### src/rtl/decade_chain_controller_pkg.sv
// rtl/decade_chain_controller_pkg.sv - shared state encoding and BCD helpers for the decade chain controller
package decade_chain_controller_pkg;

    typedef enum logic [2:0] {
        ST_IDLE  = 3'd0,
        ST_CLEAR = 3'd1,
        ST_RUN   = 3'd2,
        ST_HOLD  = 3'd3,
        ST_DONE  = 3'd4
    } chain_state_t;

    localparam logic [3:0] BCD_NINE = 4'd9;

    function automatic logic bcd_digit_valid(input logic [3:0] nibble);
        return nibble <= BCD_NINE;
    endfunction

endpackage

### src/rtl/decade_chain_controller_if.sv
// rtl/decade_chain_controller_if.sv - control and cell-chain signals of the decade chain controller
interface decade_chain_controller_if #(
    parameter int NUM_DIGITS     = 2,
    parameter int PRESCALE_WIDTH = 8
);
    logic                        start;
    logic                        stop;
    logic [PRESCALE_WIDTH-1:0]   prescale_value;
    logic [4*NUM_DIGITS-1:0]     target_bcd;
    logic [4*NUM_DIGITS-1:0]     digit_values;
    logic [NUM_DIGITS-1:0]       digit_enable;
    logic [NUM_DIGITS-1:0]       digit_reset;
    logic                        busy;
    logic                        done;

    // master: surrounding control logic plus the cell chain; slave: the controller
    modport master (
        output start, stop, prescale_value, target_bcd, digit_values,
        input  digit_enable, digit_reset, busy, done
    );

    modport slave (
        input  start, stop, prescale_value, target_bcd, digit_values,
        output digit_enable, digit_reset, busy, done
    );
endinterface

### src/rtl/decade_chain_controller_carry.sv
// rtl/decade_chain_controller_carry.sv - BCD ripple-carry decode for a chain of non-wrapping decade cells
module decade_carry_logic
    import decade_chain_controller_pkg::*;
#(
    parameter int NUM_DIGITS = 2
) (
    input  logic                    tick,
    input  logic [4*NUM_DIGITS-1:0] digit_values,
    output logic [NUM_DIGITS-1:0]   digit_enable,
    output logic [NUM_DIGITS-1:0]   digit_reset
);

    // The cells count past 9, so a carried-into nine is cleared instead of incremented.
    always_comb begin : carry_chain
        logic carry;
        carry        = tick;
        digit_enable = '0;
        digit_reset  = '0;
        for (int i = 0; i < NUM_DIGITS; i++) begin
            if (carry) begin
                if (digit_values[4*i +: 4] == BCD_NINE) begin
                    digit_reset[i] = 1'b1;
                end else begin
                    digit_enable[i] = 1'b1;
                end
            end
            carry = carry && (digit_values[4*i +: 4] == BCD_NINE);
        end
    end

endmodule

### src/rtl/decade_chain_controller.sv
// rtl/decade_chain_controller.sv - clears, prescales and steps a BCD decade cell chain up to a target value
module decade_chain_controller
    import decade_chain_controller_pkg::*;
#(
    parameter int NUM_DIGITS     = 2,
    parameter int PRESCALE_WIDTH = 8
) (
    input  logic                     control_clock,
    input  logic                     control_counter_reset,
    decade_chain_controller_if.slave bus
);

    chain_state_t              state;
    logic [PRESCALE_WIDTH-1:0] prescaler;
    logic [PRESCALE_WIDTH-1:0] prescale_latched;
    logic [4*NUM_DIGITS-1:0]   target_latched;
    logic                      busy_r;
    logic                      done_r;

    logic                      target_valid;
    logic                      target_match;
    logic                      tick;
    logic                      count_tick;
    logic [NUM_DIGITS-1:0]     carry_enable;
    logic [NUM_DIGITS-1:0]     carry_reset;

    // A target holding a non-BCD nibble can never be reached, even by a faulty cell.
    always_comb begin
        target_valid = 1'b1;
        for (int i = 0; i < NUM_DIGITS; i++) begin
            target_valid = target_valid && bcd_digit_valid(target_latched[4*i +: 4]);
        end
    end

    assign target_match = target_valid && (bus.digit_values == target_latched);
    assign tick         = (prescaler == prescale_latched);
    assign count_tick   = (state == ST_RUN) && !bus.stop && !target_match
                          && !control_counter_reset && tick;

    decade_carry_logic #(
        .NUM_DIGITS (NUM_DIGITS)
    ) u_carry (
        .tick         (count_tick),
        .digit_values (bus.digit_values),
        .digit_enable (carry_enable),
        .digit_reset  (carry_reset)
    );

    assign bus.digit_enable = carry_enable;
    assign bus.digit_reset  = (control_counter_reset || state == ST_CLEAR) ? '1 : carry_reset;
    assign bus.busy         = busy_r;
    assign bus.done         = done_r;

    always_ff @(negedge control_clock) begin
        if (control_counter_reset) begin
            state            <= ST_IDLE;
            prescaler        <= '0;
            prescale_latched <= '0;
            target_latched   <= '0;
            busy_r           <= 1'b0;
            done_r           <= 1'b0;
        end else begin
            done_r <= 1'b0;
            case (state)
                ST_IDLE: begin
                    if (bus.start && !bus.stop) begin
                        state            <= ST_CLEAR;
                        prescale_latched <= bus.prescale_value;
                        target_latched   <= bus.target_bcd;
                        prescaler        <= '0;
                        busy_r           <= 1'b1;
                    end
                end
                ST_CLEAR: begin
                    state <= ST_RUN;
                end
                ST_RUN: begin
                    if (bus.stop) begin
                        state <= ST_HOLD;
                    end else if (target_match) begin
                        state  <= ST_DONE;
                        busy_r <= 1'b0;
                        done_r <= 1'b1;
                    end else if (tick) begin
                        prescaler <= '0;
                    end else begin
                        prescaler <= prescaler + 1'b1;
                    end
                end
                ST_HOLD: begin
                    // Prescaler is untouched here so a resume keeps the tick phase.
                    if (bus.stop) begin
                        state  <= ST_IDLE;
                        busy_r <= 1'b0;
                    end else if (bus.start) begin
                        state <= ST_RUN;
                    end
                end
                ST_DONE: begin
                    state <= ST_IDLE;
                end
                default: begin
                    state  <= ST_IDLE;
                    busy_r <= 1'b0;
                end
            endcase
        end
    end

endmodule
### src/flat_wrapper.sv
// flat-port wrapper written by rule: the top's interface ports become plain ports
module decade_chain_controller_flat import decade_chain_controller_pkg::*;
#(
    parameter int NUM_DIGITS     = 2,
    parameter int PRESCALE_WIDTH = 8
)
  (control_clock, control_counter_reset, bus_start, bus_stop, bus_prescale_value, bus_target_bcd, bus_digit_values, bus_digit_enable, bus_digit_reset, bus_busy, bus_done);
  decade_chain_controller_if #(.NUM_DIGITS(NUM_DIGITS), .PRESCALE_WIDTH(PRESCALE_WIDTH)) bus_i ();
  input  logic control_clock;
  input  logic control_counter_reset;
  input wire logic [$bits(bus_i.start)-1:0] bus_start;
  input wire logic [$bits(bus_i.stop)-1:0] bus_stop;
  input wire logic [$bits(bus_i.prescale_value)-1:0] bus_prescale_value;
  input wire logic [$bits(bus_i.target_bcd)-1:0] bus_target_bcd;
  input wire logic [$bits(bus_i.digit_values)-1:0] bus_digit_values;
  output wire logic [$bits(bus_i.digit_enable)-1:0] bus_digit_enable;
  output wire logic [$bits(bus_i.digit_reset)-1:0] bus_digit_reset;
  output wire logic [$bits(bus_i.busy)-1:0] bus_busy;
  output wire logic [$bits(bus_i.done)-1:0] bus_done;
  assign bus_i.start = bus_start;
  assign bus_i.stop = bus_stop;
  assign bus_i.prescale_value = bus_prescale_value;
  assign bus_i.target_bcd = bus_target_bcd;
  assign bus_i.digit_values = bus_digit_values;
  assign bus_digit_enable = bus_i.digit_enable;
  assign bus_digit_reset = bus_i.digit_reset;
  assign bus_busy = bus_i.busy;
  assign bus_done = bus_i.done;
  decade_chain_controller #(.NUM_DIGITS(NUM_DIGITS), .PRESCALE_WIDTH(PRESCALE_WIDTH)) u_core (.control_clock(control_clock), .control_counter_reset(control_counter_reset), .bus(bus_i));
endmodule
### config.mk
export PLATFORM = ihp-sg13g2
export DESIGN_NAME = decade_chain_controller_flat
export DESIGN_NICKNAME = d
export VERILOG_FILES = /design/src/rtl/decade_chain_controller_pkg.sv /design/src/rtl/decade_chain_controller_if.sv /design/src/rtl/decade_chain_controller_carry.sv /design/src/rtl/decade_chain_controller.sv /design/src/flat_wrapper.sv
export SDC_FILE = /design/constraint.sdc
export NUM_CORES = 1
export LEC_CHECK = 0
export ABC_AREA = 1
export BUFFER_PORTS_ARGS = -buffer_cell sg13g2_buf_1
export CAP_MARGIN = 5
export CORE_MARGIN = 25
export CORE_UTILIZATION = 25
export DETAILED_ROUTE_END_ITERATION = 6
export MAX_ROUTING_LAYER = Metal4
export PLACE_DENSITY = 0.47
export SLEW_MARGIN = 20
export SYNTH_ARGS = -nofsm -noshare
export SYNTH_HDL_FRONTEND = slang
export SYNTH_SLANG_ARGS = --single-unit
### constraint.sdc
create_clock -name control_clock -period 2 [get_ports control_clock]
set_input_delay 0.4 -clock control_clock [delete_from_list [all_inputs] [get_ports control_clock]]
set_output_delay 0.4 -clock control_clock [all_outputs]
set_load 0.01 [all_outputs]
; Yosys cells after proc, flatten, opt, wreduce, memory -nomap -nowiden
; Index checks and enable logic that the tools add are counted.
[totals]
regBits = 29
input_bits = 28
out_inout_bits = 6
wordCells = 72
[op_classes]
n_addsub = 1
n_lt_le_gt_ge = 2
n_eq_ne = 15
n_mux = 26
bitwise = 2
n_reduce_logical = 20
[ops]
columns = cell, n
row1 = $mux 8, 4
row2 = $eq 8x8->1, 2
row3 = $pmux 8 s2, 1
row4 = $mux 3, 5
row5 = $mux 1, 13
row6 = $pmux 3 s4, 1
row7 = $add 8x1->8 const B, 1
row8 = $eq 4x4->1 const B, 2
row9 = $le 4x4->1 const B, 2
row10 = $logic_and 1x1->1, 8
row11 = $eq 3x2->1 const B, 2
row12 = $ne 2x2->1 const B, 3
row13 = $reduce_and 5->1, 1
row14 = $ne 2x1->1 const B, 2
row15 = $pmux 1 s4, 1
row16 = $reduce_and 4->1, 1
row17 = $eq 3x1->1 const B, 1
row18 = $eq 3x3->1 const B, 1
row19 = $logic_not 1->1, 3
row20 = $logic_not 3->1, 1
row21 = $ne 3x2->1 const B, 1
row22 = $ne 3x3->1 const B, 1
row23 = $reduce_and 3->1, 1
row24 = $reduce_or 3->1, 1
row25 = other kinds (6), 7

; Longest topological paths before layout
; Gate-level depths: netlist of the first run.
[logic_depth]
word_depth = 10
depth_mapped = 12
mapped_depth_nobuf = 12

; By module
; Synthesis of the first run repeated with hierarchy kept, for this count alone.
[hier_totals]
hier_cells = 234
hier_area_um2 = 3184.3
[by_module_without_submodules]
columns = mod, n_inst, cells_per_inst, area_per_inst_um2, seq_area_each_um2
row1 = decade_chain_controller, 1, 217, 3055.4, 1420.7
row2 = decade_carry_logic, 1, 17, 128.8, 0.0

==> results by group, run 1 <==
Floorplan
  • Die Height: 162.1 um
  • Initial cell density of the core: 0.2574
  • Boundary Pins: 34
  • Die width: 162.1 um
  • DIE AREA: 26280 um2
  • # rows: 29
  • TAP cells: 0
  • Core footprint: 12210 um2

Timing
  • Max-slew violations: 0
  • Final setup violation count: 16
  • RSZ-0062 raised after global routing: true
  • Rel. slew slack: 0.9061
  • Max-fanout violation count: 0
  • Setup tns final: -4.211 ns
  • Setup ws final: -0.5559 ns
  • Worst Tran Pin Value: 0.2353 ns
  • Final hold violation count: 0
  • Worst Clk Skew: 0.01058 ns

Setup path
  • Startpoint Class: flop
  • Kind of critical path: reg2out
  • Path depth of the worst reg2reg path: 23
  • Max FO, Critical Path: 3
  • Crit end category: output port
  • Crit path from: u_core.prescaler[6]
  • RR Startpoint: u_core.state[0]
  • CP arrival: 2.16 ns
  • Worst EP required: 1.60 ns

Clock tree
  • CTS max path bufs: 2
  • Reg clk slew, reported paths: 0.03 ns
  • CTS tree: done
  • H-tree Lvls: 3
  • Hold-fix buffers, CTS: 0
  • Clk sinks: 29
  • Clk root buf: buf_4
  • Num CTS Buffers: 9
  • Clock latency on the worst-skew pair: 0.22 ns

Drt
  • Metal2 Routed Length: 4220 um
  • Metal3 WL: 3028 um
  • First drt pass iteration count: 4
  • Metal4 WL: 44 um
  • Post-route ant nets: 0
  • Routed WL: 7293 um
  • Routed len/inst: 17.66 um
  • DRC Markers: 0
  • Initial DRC count: 36
  • Via-to-Cell Ratio: 4.523
  • Vias: 1868

Yosys
  • Cells after synthesis: 228
  • Post-synthesis sequential area ratio: 0.4521
  • Yosys top cell by area: dfrbpq_1
  • Yosys reg bits: 29
  • Area contributors post-synth: dfrbpq_1 (45%), a21oi_1 (7.5%), nand2_1 (7.2%), xnor2_1 (6.9%), nor2_1 (6.2%)
  • Mapped cell area: 3143 um2
  • Syn Area/Cell: 13.78 um2
  • Unique masters post-synth: 23
  • Share of the synthesized area in the top cell type: 0.4521
  • Syn. warnings: 1

Pwr
  • Cell Pwr Density: 477.0 nW/um2
  • Register share of total power: 0.423
  • Leak pwr: 475.0 nW
  • Clock network fraction of design power: 0.195
  • Sw frac: 0.3085
  • P_sw: 710.0 uW
  • Combinational share of power: 0.382
  • Peak VDD IR: 0.007710 V
  • Power Internal: 1.591 mW

Global route
  • Metal3 Use GR: 0.06296
  • Total track usage: 0.05665
  • Metal2 usage: 0.1051
  • First-pass GRT wire length: 11880 um
  • GRT overflow: 0
  • Grt Metal4 use: 0
  • Vias in the first global route: 1974
  • Pin count of the biggest net entering global routing: 9
  • Busiest grt layer: Metal2
  • Initial antenna violation count: 0

Placed design
  • Placed cell area: 4122 um2
  • Dpl cells: 350
  • Detail Placement HPWL: 5451 um
  • Routability Congestion: 0.5831
  • PortBufs: 33

Job
  • Max Cap Viol: 0

Finish
  • Share of layout cells above drive strength 1: 0.1864
  • Final Cell Area: 4824 um2
  • Fin cells: 413
  • N_diodes: 0
  • Fin util: 0.3952
  • Area delta synth->final: 53.52%
  • Nets: 440

Min path
  • WHS Path Cells: 2
  • Hold path start: u_core.bus.busy
  • Hold WC Path Type: reg2reg

Status
  • Status: finished with violations
  • Failing checks: negative setup slack
cell families after synthesis:
kind of cell    Yosys count  share of synthesized area
compound gates           47                     0.1357
xor+xnor                 19                    0.08776
flops                    29                     0.4521
simple gates             92                     0.2390
other cells               1                   0.002309
buf+inv                  40                    0.08314
critical path: stages (launching register included):
cell and delay [ns]:
dfrbpq_1 0.21, xnor2_1 0.11, nand2_1 0.06, nor2_1 0.08
nand2_2 0.08, nor2_2 0.07, nand3_1 0.12, o21ai_1 0.11
buf_2 0.11
worst paths after layout:
| kind | end | slack [ns] |
|---|---|---|
| max | bus_digit_reset[1] | -0.56 |
| min | u_core.bus.busy | 0.31 |
| max reg2reg | u_core.prescaler[2] | 0.06 |
| min reg2reg | u_core.bus.busy | 0.31 |
state kept, by name, indices dropped and copies added, names as in the netlist:
| signal | flops |
|---|---|
| u_core.bus.busy | 1 |
| u_core.bus.done | 1 |
| u_core.prescale_latched | 8 |
| u_core.prescaler | 8 |
| u_core.state | 3 |
| u_core.target_latched | 8 |
timing repair:
item                       4_1_cts  5_1_grt
setup endpoints to repair       15       16
pin swaps                       12       14
gates resized for setup         30       20
setup buffers                   31        8
power groups by stage:
stage / clock [mW] / combinational, mW / sequential, mW
final: 0.449 / 0.879 / 0.973
after global routing: 0.521 / 0.984 / 0.981
after CTS: 0.456 / 0.796 / 0.975
after floorplan: 0.0639 / 0.410 / 0.974
after global placement: 0.0639 / 0.656 / 0.978
after detailed placement: 0.0639 / 0.655 / 0.978
final cells by class:
| cell class | instances | area [um2] |
|---|---|---|
| Sequential cell | 29 | 1432 |
| Multi-Input combinational cell | 158 | 1549 |
| Inverter | 31 | 179.6 |
| Clock buffer | 9 | 130.6 |
| Tie cell | 29 | 210.5 |
| Timing Repair Buffer | 125 | 1149 |
| Clock inverter | 32 | 174.2 |
| Fill cell | 832 | 7383 |
stage by stage:
stage	total power, mW	hold WS, ns	setup WS, ns
after global routing	2.486	0.3229	-0.7039
final	2.301	0.3063	-0.5559
after floorplan	1.449	0.2737	-0.2440
after global placement	1.698	0.2971	-0.3921
after CTS	2.227	0.3082	-0.5634
after detailed placement	1.697	0.3013	-0.4147
cell usage in the layout, fill, tap and decap left out, types with 2 or more instances in the layout:
cell type,n
dfrbpq_1,23
xor2_1,4
tiehi,29
nor2_1,18
buf_4,14
buf_8,9
dfrbpq_2,6
inv_1,59
nor2_2,11
nor3_1,3
nand2_1,19
buf_2,11
buf_1,99
nor4_1,2
nand3_1,15
nor2b_2,2
a21oi_1,23
nor2b_1,3
o21ai_1,21
a21oi_2,3
nand2_2,16
xnor2_1,15
inv_2,3
metal layers:
metal,up-vias,share of wire
Metal1,1085,-
Metal4,0,0.0060
Metal2,769,0.58
Metal3,14,0.42
Metal5,-,0
Yosys cell counts:
cell type,instances
nor2_2,2
tiehi,1
nor3_1,3
buf_1,3
nand2_1,31
or2_1,1
dfrbpq_1,29
nand2b_1,1
xor2_1,4
nand2_2,4
inv_1,30
nand3_1,15
a21oi_1,26
nor2b_1,4
and3_1,1
xnor2_1,15
nor2b_2,1
nor4_1,2
buf_2,2
nor2_1,27
o21ai_1,21
inv_2,2
buf_4,3
(Power assumes the default switching activity.)
==> run 2, diff against run 1 <==
Settings changed: CORE_UTILIZATION 25 to 49, PLACE_DENSITY 0.47 to 0.77.
==> run 2 against run 1 <==
The flow still finishes with violations (negative setup slack). Final cell count is 2.7% higher. Non-clock buffer count is 11 higher. Via count is 17% higher. Wire length is 18% higher. Global-route usage is 4.0 points higher.
==> results by group, run 2 (same netlist as run 1, synthesis figures left out) <==
Status
  • Status: finished with violations (unchanged)
  • Failing checks: negative setup slack (unchanged)

Floorplan
  • Boundary Pins: 34 (unchanged)
  • Die width: 130.1 um (was 162.1 um)
  • DIE AREA: 16920 um2 (was 26280 um2)
  • TAP cells: 0 (unchanged)
  • Core footprint: 5988 um2 (was 12210 um2)
  • Die Height: 130.1 um (was 162.1 um)
  • Initial cell density of the core: 0.5248 (was 0.2574)
  • # rows: 20 (was 29)

Timing
  • Max-fanout violation count: 0 (unchanged)
  • Final hold violation count: 0 (unchanged)
  • Max-slew violations: 0 (unchanged)
  • RSZ-0062 raised after global routing: true (unchanged)
  • Worst hold margin: 0.3264 ns (was 0.3063 ns)
  • Final setup violation count: 17 (was 16)
  • Setup tns final: -5.400 ns (was -4.211 ns)
  • Setup ws final: -0.5954 ns (was -0.5559 ns)
  • Worst Tran Pin Value: 0.2395 ns (was 0.2353 ns)
  • Rel. slew slack: 0.9045 (was 0.9061)
  • Worst Clk Skew: 0.02136 ns (was 0.01058 ns)

Setup path
  • Crit end category: output port (unchanged)
  • Cell family with most CP delay: simple AND/OR/NAND/NOR gates (unchanged)
  • Crit path cell chain: nor2_2 > inv_2 > nor2_2 > inv_2 > nor2_2 > nand2_2 > nor2_2 > nand3_1 > o21ai_1 > buf_2 (was xnor2_1 > nand2_1 > nor2_1 > nand2_2 > nor2_2 > nand3_1 > o21ai_1 > buf_2)
  • Kind of critical path: reg2out (unchanged)
  • Max FO, Critical Path: 3 (unchanged)
  • Path depth of the worst reg2reg path: 24 (was 23)
  • Stages on worst setup path: 10 (was 8)
  • Most used cell along the critical path: nor2_2
  • Worst-path cell with the longest stage delay: dfrbpq_2 (was dfrbpq_1)
  • Reg-to-Reg End: u_core.prescaler[3] (was u_core.prescaler[2])
  • CP arrival: 2.20 ns (was 2.16 ns)
  • RR Startpoint: u_core.state[0] (unchanged)
  • R2R setup slack: -0.03 ns (was 0.06 ns)
  • Startpoint Class: flop (unchanged)
  • Buf+Inv Stages, Crit Path: 3 (was 1)
  • Max incr delay on CP: 0.18 ns (was 0.21 ns)
  • Worst EP required: 1.60 ns (about the same)

Global route
  • Initial antenna violation count: 0 (unchanged)
  • Pin count of the biggest net entering global routing: 9 (unchanged)
  • First-pass GRT wire length: 13420 um (was 11880 um)
  • GRT overflow: 0 (unchanged)
  • Total track usage: 0.09619 (was 0.05665)
  • Vias in the first global route: 2171 (was 1974)

Clock tree
  • Reg clk slew, reported paths: 0.02 ns (was 0.03 ns)
  • H-tree Lvls: 3 (unchanged)
  • CTS max path bufs: 2 (unchanged)
  • Clock latency on the worst-skew pair: 0.23 ns (was 0.22 ns)
  • CTS tree: done (unchanged)
  • Clk root buf: buf_4 (unchanged)
  • Clk sinks: 29 (unchanged)
  • Num CTS Buffers: 9 (unchanged)

Finish
  • Footprint of the multi-input gates: 1580 um2 (was 1549 um2)
  • FF/Latch Area: 1435 um2 (was 1432 um2)
  • N_diodes: 0 (unchanged)
  • Commonest non-fill, non-tap cell in the layout: buf_1 (unchanged)
  • Fin cells: 424 (was 413)
  • Most frequent cells in the layout: buf_1 (112), inv_1 (59), tiehi (29), o21ai_1 (21), dfrbpq_1 (21) (was buf_1 (99), inv_1 (59), tiehi (29), a21oi_1 (23), dfrbpq_1 (23))
  • Nets: 451 (was 440)
  • Top flop regs: u_core.prescale_latched x8, u_core.prescaler x8, u_core.target_latched x8 (unchanged)
  • Share of layout cells above drive strength 1: 0.1934 (was 0.1864)
  • Fillers: 232 (was 832)
  • Final Cell Area: 4899 um2 (was 4824 um2)
  • Area delta synth->final: 55.89% (was 53.52%)

Min path
  • Hold WC Path Type: reg2reg (unchanged)
  • WHS Path Cells: 2 (unchanged)
  • Hold path start: u_core.bus.busy (unchanged)
  • Worst hold endpoint: u_core.bus.busy (unchanged)

Pwr
  • Leak pwr: 104.0 nW (was 475.0 nW)
  • Cell Pwr Density: 483.1 nW/um2 (was 477.0 nW/um2)
  • Peak VDD IR: 0.006638 V (was 0.007710 V)

Drt
  • Post-route ant nets: 0 (unchanged)
  • First drt pass iteration count: 5 (was 4)
  • Routed WL: 8576 um (was 7293 um)
  • Vias: 2187 (was 1868)
  • Via-to-Cell Ratio: 5.158 (was 4.523)
  • Routed len/inst: 20.23 um (was 17.66 um)
  • DRC Markers: 0 (unchanged)
  • Initial DRC count: 159 (was 36)

Placed design
  • Placed cell area: 4102 um2 (was 4122 um2)
  • PortBufs: 33 (unchanged)
  • Dpl cells: 354 (was 350)
  • Detail Placement HPWL: 5284 um (was 5451 um)
  • Routability Congestion: 0.5905 (was 0.5831)

Job
  • Max Cap Viol: 0 (unchanged)
run 2: cell count changes in the layout (fill, tap and decap cells not counted), moves of 3 or more:
cell	previous run	this run
buf_1	99	112
a21oi_1	23	20
a21oi_2	3	6
buf_2	11	14
buf_8	9	5
run 2: final cells by class:
class | instances | area share
timing repair buffer | 136 | 0.2433
clock buffer | 9 | 0.02667
inverter | 31 | 0.03593
clock inverter | 32 | 0.03556
tie | 29 | 0.04296
multi-input combinational | 158 | 0.3226
sequential | 29 | 0.2930
run 2: metrics by stage:
stage                       util  worst slack (ns)  power [mW]
after floorplan                -           -0.2440       1.449
after global placement    0.6852           -0.4013       1.669
after detailed placement  0.6852           -0.4412       1.692
after CTS                 0.8039           -0.5541       2.251
after global routing      0.8182           -0.7094       2.537
final                     0.8182           -0.5954       2.367
run 2: timing repair:
action | in CTS | in global routing
pin swaps | 26 | 13
resized for setup | 31 | 26
cloned | 0 | 0
setup endpoints to repair | 17 | 31
hold buffers | 0 | 0
setup buffers | 50 | 12
run 2: worst max-delay path by stage:
stage / from / end / slack [ns]
2_1_floorplan: u_core.state[0] / bus_digit_reset[1] / -0.24
3_3_place_gp: bus_digit_values[1] / u_core.prescaler[6] / -0.40
3_5_place_dp: bus_digit_values[3] / u_core.prescaler[3] / -0.44
4_1_cts: u_core.state[0] / bus_digit_reset[1] / -0.55
5_1_grt: u_core.prescale_latched[5] / bus_digit_reset[1] / -0.71
6_report: u_core.state[0] / bus_digit_reset[1] / -0.60
run 2: layer usage:
metal   up-vias  GRT usage  wire [um]
Metal1     1111          -          -
Metal2      976     0.1897       4745
Metal3      100    0.09234       3100
Metal4        0   0.007672        731
Metal5        -          -          0
run 2: tightest hold or removal path, cell delays in order (launching register included):
cell      delay (ns)
dfrbpq_1        0.18
nand2_1         0.05
a21oi_2         0.05
run 2: power by group:
group	total, mW	internal, mW	switching, mW
Combinational	0.927	0.431	0.496
Clock	0.461	0.215	0.246
Sequential	0.979	0.934	0.0445
Total	2.37	1.58	0.786
==> run 3, diff against run 2 <==
Settings changed: ABC_CLOCK_PERIOD_IN_PS set to 2000, MAX_ROUTING_LAYER Metal4 to unset.
==> run 3 against run 2 <==
The run still ends with negative setup slack unresolved. Non-clock buffer count increased by 1. Clock power about the same. Via count decreased by 0.55%. Combinational power increased by 0.5%. Critical endpoint unchanged. Clock skew increased by 0.0040 ns. Setup slack improved by 0.0086 ns. Global-route usage decreased by 2.7 points. Sequential power about the same. Sequential share of layout area about the same. Die area unchanged. Final cell count increased by 0.24%. First-iteration DRC count decreased by 1.3%. Critical path type unchanged.
==> results by group, run 3 (same netlist as run 1, synthesis figures left out) <==
Timing
  • Worst Tran Pin Value: 0.2436 ns (was 0.2395 ns)
  • Setup tns final: -5.429 ns (was -5.400 ns)
  • Max-fanout violation count: 0 (unchanged)
  • Final setup violation count: 17 (unchanged)
  • RSZ-0062 raised after global routing: true (unchanged)
  • Final hold violation count: 0 (unchanged)
  • Worst hold margin: 0.3251 ns (was 0.3264 ns)
  • Worst Clk Skew: 0.02534 ns (was 0.02136 ns)
  • Max-slew violations: 0 (unchanged)
  • Setup ws final: -0.5868 ns (was -0.5954 ns)
  • Rel. slew slack: 0.9028 (was 0.9045)

Pwr
  • Cell Pwr Density: 484.2 nW/um2 (was 483.1 nW/um2)
  • Power Total: 2.376 mW (was 2.367 mW)
  • Peak VDD IR: 0.006652 V (was 0.006638 V)
  • Leak pwr: 103.7 nW (was 104.0 nW)

Finish
  • Area delta synth->final: 56.12% (was 55.89%)
  • Share of layout cells above drive strength 1: 0.1929 (was 0.1934)
  • Fin util: 0.8194 (was 0.8182)
  • Most frequent cells in the layout: buf_1 (113), inv_1 (59), tiehi (29), o21ai_1 (21), dfrbpq_1 (21) (was buf_1 (112), inv_1 (59), tiehi (29), o21ai_1 (21), dfrbpq_1 (21))
  • Final Cell Area: 4906 um2 (was 4899 um2)
  • FF/Latch Area: 1435 um2 (unchanged)
  • Footprint of the multi-input gates: 1580 um2 (unchanged)
  • Commonest non-fill, non-tap cell in the layout: buf_1 (unchanged)
  • Fin cells: 425 (was 424)
  • Nets: 452 (was 451)
  • Top flop regs: u_core.prescale_latched x8, u_core.prescaler x8, u_core.target_latched x8 (unchanged)
  • N_diodes: 0 (unchanged)
  • Fillers: 231 (was 232)

Global route
  • GRT overflow: 0 (unchanged)
  • Pin count of the biggest net entering global routing: 9 (unchanged)
  • Initial antenna violation count: 0 (unchanged)
  • First-pass GRT wire length: 13360 um (was 13420 um)
  • Total track usage: 0.06940 (was 0.09619)
  • Vias in the first global route: 2155 (was 2171)

Clock tree
  • CTS tree: done (unchanged)
  • Hold-fix buffers, CTS: 0 (unchanged)
  • H-tree Lvls: 3 (unchanged)
  • Reg clk slew, reported paths: 0.02 ns (about the same)
  • Clock latency on the worst-skew pair: 0.23 ns (about the same)
  • CTS max path bufs: 2 (unchanged)
  • Num CTS Buffers: 9 (unchanged)
  • Clk root buf: buf_4 (unchanged)
  • Clk sinks: 29 (unchanged)

Drt
  • First drt pass iteration count: 5 (unchanged)
  • Vias: 2175 (was 2187)
  • Initial DRC count: 157 (was 159)
  • Via-to-Cell Ratio: 5.118 (was 5.158)
  • Routed len/inst: 20.18 um (was 20.23 um)
  • Post-route ant nets: 0 (unchanged)
  • DRC Markers: 0 (unchanged)
  • Routed WL: 8575 um (was 8576 um)

Setup path
  • Max incr delay on CP: 0.18 ns (about the same)
  • Most used cell along the critical path: nor2_2 (unchanged)
  • Max FO, Critical Path: 3 (unchanged)
  • Crit path cell chain: nor2_2 > inv_2 > nor2_2 > inv_2 > nor2_2 > nand2_2 > nor2_2 > nand3_1 > o21ai_1 > buf_2 (unchanged)
  • Crit end category: output port (unchanged)
  • Worst EP required: 1.60 ns (about the same)
  • Startpoint Class: flop (unchanged)
  • Worst-path cell with the longest stage delay: dfrbpq_2 (unchanged)
  • CP arrival: 2.19 ns (was 2.20 ns)
  • Kind of critical path: reg2out (unchanged)

Status
  • Status: finished with violations (unchanged)
  • Failing checks: negative setup slack (unchanged)

Floorplan
  • Die width: 130.1 um (unchanged)
  • TAP cells: 0 (unchanged)
  • Die Height: 130.1 um (unchanged)
  • Initial cell density of the core: 0.5248 (unchanged)
  • # rows: 20 (unchanged)
  • Boundary Pins: 34 (unchanged)
  • Core footprint: 5988 um2 (unchanged)
  • DIE AREA: 16920 um2 (unchanged)

Placed design
  • Detail Placement HPWL: 5284 um (unchanged)
  • Routability Congestion: 0.4807 (was 0.5905)
  • Placed cell area: 4102 um2 (unchanged)
  • Dpl ws: -0.4412 ns (unchanged)
  • Dpl cells: 354 (unchanged)
  • PortBufs: 33 (unchanged)

Min path
  • Hold WC Path Type: reg2reg (unchanged)

Job
  • Max Cap Viol: 0 (unchanged)
[run 3: cell type report]
cell class,count,share of cell area
clock buffers,9,0.02663
clock inverters,32,0.03550
inverters,31,0.03587
multi-input cells,158,0.3221
flip-flops and latches,29,0.2925
tie cells,29,0.04290
repair buffers,137,0.2445
[run 3: what timing repair did]
item / in CTS / in global routing
setup endpoints to repair: 17 / 31
setup buffers: 50 / 13
resized for setup: 31 / 26
pin swaps: 26 / 13
[run 3: worst paths after layout]
path | to | depth (start not counted) | from | slack [ns]
worst max-delay path | bus_digit_reset[1] | 10 | u_core.state[0] | -0.59
worst min-delay path | u_core.bus.busy | 2 | u_core.bus.busy | 0.33
worst max register to register | u_core.prescaler[4] | 24 | u_core.state[0] | -0.03
worst min register to register | u_core.bus.busy | 2 | u_core.bus.busy | 0.33
[run 3: routing by layer]
layer | wire, um | GRT usage | part of all wire | vias up
Metal2 | 4852 | 0.1902 | 0.57 | 957
Metal4 | 662 | 0.007407 | 0.077 | 2
Metal5 | 18 | 0 | 0.0021 | -
Metal3 | 3041 | 0.09234 | 0.35 | 100
Metal1 | - | - | - | 1116
[run 3: where the power goes]
part / switching [mW] / total, mW / internal (mW)
Clock: 0.249 / 0.464 / 0.215
Combinational: 0.498 / 0.932 / 0.433
Sequential: 0.0456 / 0.980 / 0.934
[run 3: worst max-delay path: cells and delay by family, from the launching register on]
| family | cells | cell delay (ns) |
|---|---|---|
| simple gates | 6 | 0.47 |
| buf+inv | 3 | 0.20 |
| flops | 1 | 0.18 |
| compound gates | 1 | 0.12 |
